**src/rtl/axilite_rtl_pkg.sv**
```systemverilog
// Shared AXI-Lite response codes and channel state encodings for the register file.
package axilite_rtl_pkg;

  localparam int AXIL_RESP_WIDTH = 2;
  localparam logic [AXIL_RESP_WIDTH-1:0] AXIL_RESP_OKAY   = 2'b00;
  localparam logic [AXIL_RESP_WIDTH-1:0] AXIL_RESP_SLVERR = 2'b10;

  typedef enum logic [1:0] {WR_IDLE, WR_COMMIT, WR_RESP} wr_state_t;
  typedef enum logic {RD_IDLE, RD_RESP} rd_state_t;

endpackage

```
**src/rtl/axilite_addr_decode.sv**
```systemverilog
// Byte address to register index, with a flag saying whether the index names a real register.
module axilite_addr_decode #(
  parameter int ADDR_WIDTH = 12,
  parameter int DATA_WIDTH = 32,
  parameter int NUM_REGS = 16,
  localparam int OFFS = $clog2(DATA_WIDTH / 8),
  localparam int IDX_W = ADDR_WIDTH - OFFS
) (
  input  logic [ADDR_WIDTH-1:0] addr,
  output logic [IDX_W-1:0]      index,
  output logic                  in_range
);

  // Byte-offset bits inside a register are intentionally ignored.
  logic unused_offset;

  assign index         = addr[ADDR_WIDTH-1:OFFS];
  assign unused_offset = ^addr[OFFS-1:0];
  assign in_range      = {1'b0, index} < (IDX_W + 1)'(NUM_REGS);

endmodule

```
**src/rtl/axilite_regfile.sv**
```systemverilog
// AXI-Lite slave register bank with byte strobes, bus read-only masking and a hardware update port.
module axilite_regfile
  import axilite_rtl_pkg::*;
#(
  parameter int ADDR_WIDTH = 12,
  parameter int DATA_WIDTH = 32,
  parameter int NUM_REGS = 16,
  parameter logic [NUM_REGS-1:0] RO_MASK = '0
) (
  input  logic                           clk,
  input  logic                           rst_n,
  input  logic [ADDR_WIDTH-1:0]          s_awaddr,
  input  logic                           s_awvalid,
  output logic                           s_awready,
  input  logic [DATA_WIDTH-1:0]          s_wdata,
  input  logic [DATA_WIDTH/8-1:0]        s_wstrb,
  input  logic                           s_wvalid,
  output logic                           s_wready,
  output logic [AXIL_RESP_WIDTH-1:0]     s_bresp,
  output logic                           s_bvalid,
  input  logic                           s_bready,
  input  logic [ADDR_WIDTH-1:0]          s_araddr,
  input  logic                           s_arvalid,
  output logic                           s_arready,
  output logic [DATA_WIDTH-1:0]          s_rdata,
  output logic [AXIL_RESP_WIDTH-1:0]     s_rresp,
  output logic                           s_rvalid,
  input  logic                           s_rready,
  output logic [NUM_REGS*DATA_WIDTH-1:0] reg_q,
  input  logic [NUM_REGS-1:0]            hw_we,
  input  logic [NUM_REGS*DATA_WIDTH-1:0] hw_d,
  output logic [NUM_REGS-1:0]            wr_pulse
);

  localparam int STRB_W = DATA_WIDTH / 8;
  localparam int OFFS   = $clog2(STRB_W);
  localparam int IDX_W  = ADDR_WIDTH - OFFS;

  wr_state_t wr_state, wr_next;
  rd_state_t rd_state, rd_next;

  logic                       aw_held, w_held;
  logic [ADDR_WIDTH-1:0]      awaddr_q;
  logic [DATA_WIDTH-1:0]      wdata_q;
  logic [STRB_W-1:0]          wstrb_q;
  logic [AXIL_RESP_WIDTH-1:0] bresp_q, rresp_q;
  logic [DATA_WIDTH-1:0]      rdata_q;
  logic [DATA_WIDTH-1:0]      regs [NUM_REGS];

  logic [IDX_W-1:0] wr_idx, rd_idx;
  logic             wr_in_range, rd_in_range;
  logic             wr_ro, wr_ok, commit;
  logic [DATA_WIDTH-1:0] rd_val;
  logic             aw_hs, w_hs, ar_hs;

  axilite_addr_decode #(
    .ADDR_WIDTH(ADDR_WIDTH), .DATA_WIDTH(DATA_WIDTH), .NUM_REGS(NUM_REGS)
  ) u_wr_decode (
    .addr(awaddr_q), .index(wr_idx), .in_range(wr_in_range)
  );

  axilite_addr_decode #(
    .ADDR_WIDTH(ADDR_WIDTH), .DATA_WIDTH(DATA_WIDTH), .NUM_REGS(NUM_REGS)
  ) u_rd_decode (
    .addr(s_araddr), .index(rd_idx), .in_range(rd_in_range)
  );

  // Readies come only from held-beat flags and state, never from the valids.
  assign s_awready = (wr_state == WR_IDLE) && !aw_held;
  assign s_wready  = (wr_state == WR_IDLE) && !w_held;
  assign s_bvalid  = (wr_state == WR_RESP);
  assign s_bresp   = bresp_q;
  assign s_arready = (rd_state == RD_IDLE);
  assign s_rvalid  = (rd_state == RD_RESP);
  assign s_rdata   = rdata_q;
  assign s_rresp   = rresp_q;

  assign aw_hs = s_awvalid && s_awready;
  assign w_hs  = s_wvalid && s_wready;
  assign ar_hs = s_arvalid && s_arready;

  always_comb begin
    wr_ro  = 1'b0;
    rd_val = '0;
    for (int i = 0; i < NUM_REGS; i++) begin
      if (wr_idx == IDX_W'(i)) wr_ro = RO_MASK[i];
      if (rd_idx == IDX_W'(i)) rd_val = regs[i];
    end
  end

  assign wr_ok  = wr_in_range && !wr_ro;
  assign commit = (wr_state == WR_COMMIT) && wr_ok;

  always_comb begin
    wr_pulse = '0;
    for (int i = 0; i < NUM_REGS; i++) begin
      if (commit && (wr_idx == IDX_W'(i))) wr_pulse[i] = 1'b1;
    end
  end

  always_comb begin
    wr_next = wr_state;
    case (wr_state)
      WR_IDLE:   if ((aw_held || aw_hs) && (w_held || w_hs)) wr_next = WR_COMMIT;
      WR_COMMIT: wr_next = WR_RESP;
      WR_RESP:   if (s_bready) wr_next = WR_IDLE;
      default:   wr_next = WR_IDLE;
    endcase
  end

  always_ff @(posedge clk) begin
    if (!rst_n) begin
      wr_state <= WR_IDLE;
      aw_held  <= 1'b0;
      w_held   <= 1'b0;
      awaddr_q <= '0;
      wdata_q  <= '0;
      wstrb_q  <= '0;
      bresp_q  <= AXIL_RESP_OKAY;
    end else begin
      wr_state <= wr_next;
      if (aw_hs) begin
        aw_held  <= 1'b1;
        awaddr_q <= s_awaddr;
      end
      if (w_hs) begin
        w_held  <= 1'b1;
        wdata_q <= s_wdata;
        wstrb_q <= s_wstrb;
      end
      if (wr_state == WR_COMMIT) begin
        aw_held <= 1'b0;
        w_held  <= 1'b0;
        bresp_q <= wr_ok ? AXIL_RESP_OKAY : AXIL_RESP_SLVERR;
      end
    end
  end

  // Strobed bus bytes beat the hardware port; unstrobed bytes still take hw_d.
  always_ff @(posedge clk) begin
    if (!rst_n) begin
      for (int i = 0; i < NUM_REGS; i++) regs[i] <= '0;
    end else begin
      for (int i = 0; i < NUM_REGS; i++) begin
        for (int b = 0; b < STRB_W; b++) begin
          if (wr_pulse[i] && wstrb_q[b])
            regs[i][b*8 +: 8] <= wdata_q[b*8 +: 8];
          else if (hw_we[i])
            regs[i][b*8 +: 8] <= hw_d[i*DATA_WIDTH + b*8 +: 8];
        end
      end
    end
  end

  always_comb begin
    rd_next = rd_state;
    case (rd_state)
      RD_IDLE: if (s_arvalid) rd_next = RD_RESP;
      RD_RESP: if (s_rready) rd_next = RD_IDLE;
      default: rd_next = RD_IDLE;
    endcase
  end

  always_ff @(posedge clk) begin
    if (!rst_n) begin
      rd_state <= RD_IDLE;
      rdata_q  <= '0;
      rresp_q  <= AXIL_RESP_OKAY;
    end else begin
      rd_state <= rd_next;
      if (ar_hs) begin
        rdata_q <= rd_in_range ? rd_val : '0;
        rresp_q <= rd_in_range ? AXIL_RESP_OKAY : AXIL_RESP_SLVERR;
      end
    end
  end

  for (genvar i = 0; i < NUM_REGS; i++) begin : g_reg_q
    assign reg_q[i*DATA_WIDTH +: DATA_WIDTH] = regs[i];
  end

endmodule
```
**config.mk**
```make
export PLATFORM = ihp-sg13g2
export DESIGN_NAME = axilite_regfile
export DESIGN_NICKNAME = d
export VERILOG_FILES = /design/src/rtl/axilite_rtl_pkg.sv /design/src/rtl/axilite_addr_decode.sv /design/src/rtl/axilite_regfile.sv
export SDC_FILE = /design/constraint.sdc
export NUM_CORES = 1
export LEC_CHECK = 0
export BUFFER_PORTS_ARGS = -buffer_cell sg13g2_buf_2
export CORE_AREA = 17 17 376 379
export DETAILED_ROUTE_END_ITERATION = 16
export DIE_AREA = 0 0 393 396
export PLACE_DENSITY = 0.9
export RECOVER_POWER = 25
export SYNTH_ARGS = -nofsm -noshare
export SYNTH_HDL_FRONTEND = slang
export SYNTH_SLANG_ARGS = --single-unit
```
**constraint.sdc**
```tcl
create_clock -name clk -period 3.85 [get_ports clk]
set_input_delay 0.5775 -clock clk [delete_from_list [all_inputs] [get_ports clk]]
set_output_delay 0.5775 -clock clk [all_outputs]
set_load 0.005 [all_outputs]
```
==> results.md, run 1 <==
- Status: complete, but fails checks
- Failing checks: fanout limit
- Fraction of layout cells with a size suffix above 1: 17.8%
- Register area share after synthesis: 44.3%
- Post-Syn Instances: 4076
- Post-CTS setup buffers: 0
- Clk buf depth: 3
- CTS tree: done
- Die height: 396 um
- Post-route ant nets: 0
- Syn avg cell area: 16.2 um^2
- RSZ-0062 raised after global routing: no
- Cell area after synthesis: 0.0660 mm^2
- Gr ovfl total: 0
- Sequential power share: 54.5%
- Post-CTS sizing: 0
- H-tree levels: 4
- WHS Path Cells: 2
- Max-cap viol count: 0
- Placement-stage cell area: 0.0794 mm^2
- HPWL after DPL: 239 mm
- Post-route cell area: 0.0833 mm^2
- Initial antenna violation count: 0
- TritonCTS Buffers: 92
- Final std cells w/o fill: 5992
- Critical Path Max Stage Delay: 740 ps
- Top_reg_cell synth: dfrbpq_1
- Final setup vio count: 0
- # nets final: 6583
- Critical path endpoint category: primary output
- Tcrit/Tclk final: 78.0%
- Hold Violations, Final: 0
- Die area: 0.156 mm^2
- Vias post-DR: 42.9k
- Hold_sp: aw_held
- P_int: 13.3 mW
- Post-synthesis mux area share: 5.07%
- Area share of the largest cell type after synthesis: 44.3%
- Ranking of synthesized cells by area: dfrbpq_1, a221oi_1, nor2b_1, nor3_1, nor2_1
- Post-synthesis simple-gate area fraction: 25.2%
- 1st-iter DRT viols: 6099
- Vias in the first global route: 38.9k
- Cts hold-fix bufs: 0
- Min Tclk post-route: 3000 ps
- Core Area: 0.129 mm^2
- Worst skew pair latency: 350 ps
- Register bit count reported by yosys: 597
- Synth unique cells: 35
- Area leader, netlist: dfrbpq_1
- Yosys warning total: 1
- Sw Pwr: 3.48 mW
- R2R depth: 8
- Root Buffer: buf_16
- Required @ worst endpoint: 3270 ps
- Net Sw Frac: 20.8%
- Fin Setup TNS: 0 ps
- Power share of the clock group: 34.0%
- Max-fanout violation count: 1
- Die width: 393 um
- Setup Skew: 15.3 ps
- Compound-gate portion of the synthesized area: 16.2%
- Tap cells: 0
- CP Launch Type: register
- Highest clock rate: 0.333 GHz
- CP cell instances: nor2b_1 -> nand3_1 -> nor4_2 -> buf_1 -> buf_2
- Drt wl/cell: 47.4 um
- Peak VDD IR: 10.7 mV
- Slew headroom: 67.2%
- Ant diodes: 0
- Num rows: 95
- Largest net degree at the start of global routing: 17
- PortBufs: 1157
- Global-route wire length before repair: 378 mm
- Flop-to-flop setup slack: 1120 ps
- Placed Instances: 5894
- Critical path type: reg -> out
- Worst min-delay path category: reg -> reg
- Vias per std cell: 7.15
- Static leakage: 3360 nW
- R2r endpoint: regs[0][57]
- Pwr/cell area: 201 mW/mm^2
- Worst hold endpoint: aw_held
- DRT Pass-1 Iters: 6
- Total track usage: 22.6%
- Combinational cell fraction of total power: 11.4%
- Post-Route WL: 284 mm
- Clock Pin Slew Worst Setup and Hold Paths: 30 ps
- Largest family of logic cells by synthesized area: simple AND/OR/NAND/NOR gates
- Reg2reg start: wr_state[0]
- Critical path's slowest cell: nor4_2
- Synthesis-to-layout area growth: 26.2%
- Final hold slack: 308 ps
- IO Count: 1164
- Sink Count: 597
- Xor/xnor cell area share of the yosys netlist: 0%
- Tightest Pin Transition: 822 ps
- Slew Viols, Final: 0
- CP Data Arrival Time: 2430 ps
- Final GP Congestion: 0.693
- Initial Util: 51.2%
- Post-route DRC violation count: 0
- Max Fanout on Critical Path: 8
## power groups by stage
stage                     Clock, mW  Sequential, mW  Combinational [mW]
after floorplan                   0            8.98               0.980
after global placement            0            9.17                1.81
after detailed placement          0            9.17                1.85
after CTS                      5.61            9.11                1.87
after global routing           5.84            9.14                2.02
final                          5.70            9.13                1.92
## sequential cells by signal, summed over array words and instances (netlist names)
name,cells
regs,512
s_rdata,32
wdata_q,32
awaddr_q,10
wstrb_q,4
wr_state,2
aw_held,1
s_bresp,1
s_rresp,1
s_rvalid,1
w_held,1
## placed cells by master, fill, tap and decap left out, drive strengths merged, types with 62 or more instances in the layout
master  instances
o21ai         101
dfrbpq        597
nor2b         523
a21oi          78
nand3          62
buf          1868
nand2         120
a22oi          79
a221oi        556
mux2          159
tiehi         597
nor2          572
nor3          526
## metal layers
| layer | wire (um) | GRT usage (%) |
|---|---|---|
| Metal4 | 38400 | 5.07 |
| Metal3 | 131000 | 37.8 |
| Metal5 | 4460 | 0.713 |
| Metal2 | 110000 | 48.0 |
## critical path, delay by kind of cell, from the launching register on
kind	cells	cell delay, ps
and+or+nand+nor	3	1430
buffers and inverters	2	400
DFF	1	240
## worst max-delay path by stage
stage / start / to / slack (ps) / cells after the start
after global placement: s_araddr[3] / s_rdata[8] / 1100 / 8
after CTS: wr_state[0] / wr_pulse[4] / 790 / 5
final: wr_state[0] / wr_pulse[4] / 850 / 5
after global routing: wr_state[0] / wr_pulse[4] / 670 / 5
after detailed placement: s_araddr[3] / s_rdata[8] / 1070 / 8
after floorplan: s_araddr[2] / s_rdata[1] / 2210 / 8
## kinds of logic after synthesis
family / Yosys count
other cells: 2
compound gates: 825
mux: 171
flops: 597
buf+inv: 560
simple gates: 1921
## synth_stat cells, types with 72 or more instances
| cell | count |
|---|---|
| nor2b_1 | 523 |
| o21ai_1 | 101 |
| dfrbpq_1 | 597 |
| mux2_1 | 159 |
| buf_1 | 321 |
| a221oi_1 | 556 |
| nor2_1 | 533 |
| a21oi_1 | 77 |
| a22oi_1 | 79 |
| nand2_1 | 110 |
| buf_8 | 72 |
| nor3_1 | 509 |
| buf_4 | 87 |
## through the flow
step,power (mW),setup WS [ps],util (%)
after floorplan,9.96,2210,-
after global placement,11.0,1100,61.6
after detailed placement,11.0,1070,61.6
after CTS,16.6,793,65.1
after global routing,17.0,671,64.7
final,16.7,847,64.7
## area by class of cell
type | count | area [um^2]
timing repair buffer | 1770 | 14500
inverter | 11 | 63.5
multi-input combinational | 2917 | 30700
sequential | 597 | 29200
fill | 6425 | 45500
clock buffer | 98 | 4420
tie | 599 | 4350
(Power assumes the default switching activity.)
==> run 2, diff against run 1 <==
--- a/config.mk
+++ b/config.mk
@@ -6,9 +6,9 @@
 export NUM_CORES = 1
 export LEC_CHECK = 0
 export BUFFER_PORTS_ARGS = -buffer_cell sg13g2_buf_2
-export CORE_AREA = 17 17 376 379
+export CORE_MARGIN = 17
+export CORE_UTILIZATION = 49
 export DETAILED_ROUTE_END_ITERATION = 16
-export DIE_AREA = 0 0 393 396
 export PLACE_DENSITY = 0.9
 export RECOVER_POWER = 25
 export SYNTH_ARGS = -nofsm -noshare
==> constraint.sdc (replaced) <==
create_clock -name clk -period 2.64 [get_ports clk]
set_input_delay 0.396 -clock clk [delete_from_list [all_inputs] [get_ports clk]]
set_output_delay 0.396 -clock clk [all_outputs]
set_load 0.005 [all_outputs]
==> run 2 against run 1 <==
The flow still finishes with violations (fanout limit). Clock skew barely moved. Clock power rose by 46%. Hold slack got worse by 70 ps. Non-clock buffer count rose by 54. Power rose by 46%. Largest cell class unchanged. Largest power group unchanged.
==> results.md, run 2 (synthesis gave the netlist of run 1 again) <==
- Core Area: 0.133 mm^2 (+3.2%)
- Clk buf depth: 3 (unchanged)
- HPWL after DPL: 243 mm (+1.5%)
- Die area: 0.161 mm^2 (+3.3%)
- Static leakage: 3590 nW (+6.8%)
- Tightest Pin Transition: 531 ps (-291 ps)
- CP Data Arrival Time: 2170 ps (-260 ps)
- Initial Util: 49.6% (-1.6 points)
- Final GP Congestion: 0.675 (-2.6%)
- Hold Violations, Final: 0 (unchanged)
- Synthesis-to-layout area growth: 27.1%
- Critical path endpoint category: primary output
- Clock Pin Slew Worst Setup and Hold Paths: 30 ps (about the same)
- Placed Instances: 5946 (+0.88%)
- Post-Route WL: 287 mm (+0.98%)
- Fraction of layout cells with a size suffix above 1: 18.3% (+0.50 points)
- Vias post-DR: 43.1k (+0.49%)
- Initial antenna violation count: 0 (unchanged)
- Largest net degree at the start of global routing: 17 (unchanged)
- Total track usage: 22.0% (-0.61 points)
- Highest clock rate: 0.390 GHz
- Post-route ant nets: 0 (unchanged)
- Reg with most FFs: regs
- Final Util: 63.1% (-1.6 points)
- 1st-iter DRT viols: 5802 (-4.9%)
- Tcrit/Tclk final: 97.2%
- Failing checks: fanout limit
- TritonCTS Buffers: 92 (unchanged)
- Commonest non-fill, non-tap cells in the layout: buf_2, buf_1, dfrbpq_1, tiehi, a221oi_1
- Max-cap viol count: 0 (unchanged)
- CP Launch Type: register
- Slew Viols, Final: 0 (unchanged)
- Gr ovfl total: 0 (unchanged)
- Max FFs per register: 512 (unchanged)
- Commonest non-fill, non-tap cell in the layout: buf_2
- Status: complete, but fails checks
- Final setup vio count: 0 (unchanged)
- Worst skew pair latency: 350 ps (about the same)
- Final std cells w/o fill: 6046 (+0.90%)
- Vias per std cell: 7.12 (-0.41%)
- Required @ worst endpoint: 2240 ps (-1030 ps)
- IO Count: 1164 (unchanged)
- Peak VDD IR: 8.11 mV (-24%)
- Critical path type: reg -> out
- Slew headroom: 78.8% (+12 points)
- Post-route DRC violation count: 0 (unchanged)
- DRT Pass-1 Iters: 6 (unchanged)
- PortBufs: 1157 (unchanged)
- Pwr/cell area: 292 mW/mm^2 (+45%)
- Vias in the first global route: 39.0k (+0.33%)
- Num rows: 96 (+1.1%)
- H-tree levels: 4 (unchanged)
- Global-route wire length before repair: 378 mm (about the same)
- Tap cells: 0 (unchanged)
- Ant diodes: 0 (unchanged)
- Power Total: 24.4 mW (+46%)
- Sink Count: 597 (unchanged)
- Max-fanout violation count: 1 (unchanged)
- Setup Skew: 15.7 ps (+0.410 ps)
- Root Buffer: buf_16
- # nets final: 6637 (+0.82%)
- Min Tclk post-route: 2560 ps
- Fin Setup TNS: 0 ps (unchanged)
- Die width: 401 um (+2.0%)
- Drt wl/cell: 47.4 um (about the same)
- Die height: 401 um (+1.2%)
- Worst min-delay path category: in -> reg
- CTS tree: done
- Max Fanout on Critical Path: 8 (unchanged)
-- run 2: power by group --
| part | internal (mW) | switching, mW |
|---|---|---|
| Clock | 5.36 | 2.93 |
| Combinational | 1.15 | 1.67 |
| Sequential | 12.8 | 0.500 |
| Total | 19.3 | 5.10 |
-- run 2: worst max-delay path, stage by stage, from the launching register on --
cell      delay [ps]
dfrbpq_1         230
nor2b_1          360
nand4_1          470
nor2_1           400
buf_4            260
buf_2            100
-- run 2: path summary, 6_finish.rpt --
check	start	endpoint	slack (ps)	cells after the start
worst max-delay path	wr_state[0]	wr_pulse[5]	80	5
worst min-delay path	s_awaddr[7]	awaddr_q[7]	240	3
worst max register to register	wr_state[0]	regs[0][165]	180	8
worst min register to register	s_rdata[2]	s_rdata[2]	300	2
-- run 2: area by class of cell --
type	count	area [um^2]
Inverter	11	63.5
Sequential cell	597	29200
Clock buffer	98	4420
Fill cell	6776	49100
Tie cell	599	4350
Multi-Input combinational cell	2917	30700
Timing Repair Buffer	1824	15100
-- run 2: metrics by stage --
step           hold WS [ps]  cell area, um^2  setup WS (ps)
2_1_floorplan           273            70300           1180
3_3_place_gp            283            79900            439
3_5_place_dp            292            79900            386
4_1_cts                 145            84300           67.2
5_1_grt                 152            83800          -33.3
6_report                238            83800           75.0
-- run 2: layer usage --
layer	wire (um)	GRT usage, %	part of all wire, %
Metal5	3310	0.489	1.2
Metal4	37400	4.47	13
Metal3	133000	37.3	47
Metal2	112000	46.8	39
-- run 2: timing repair --
action / CTS / global route
hold buffers: 0 / 0
setup buffers: 0 / 2
gates resized for setup: 0 / 1
endpoints found under the setup margin: 0 / 4
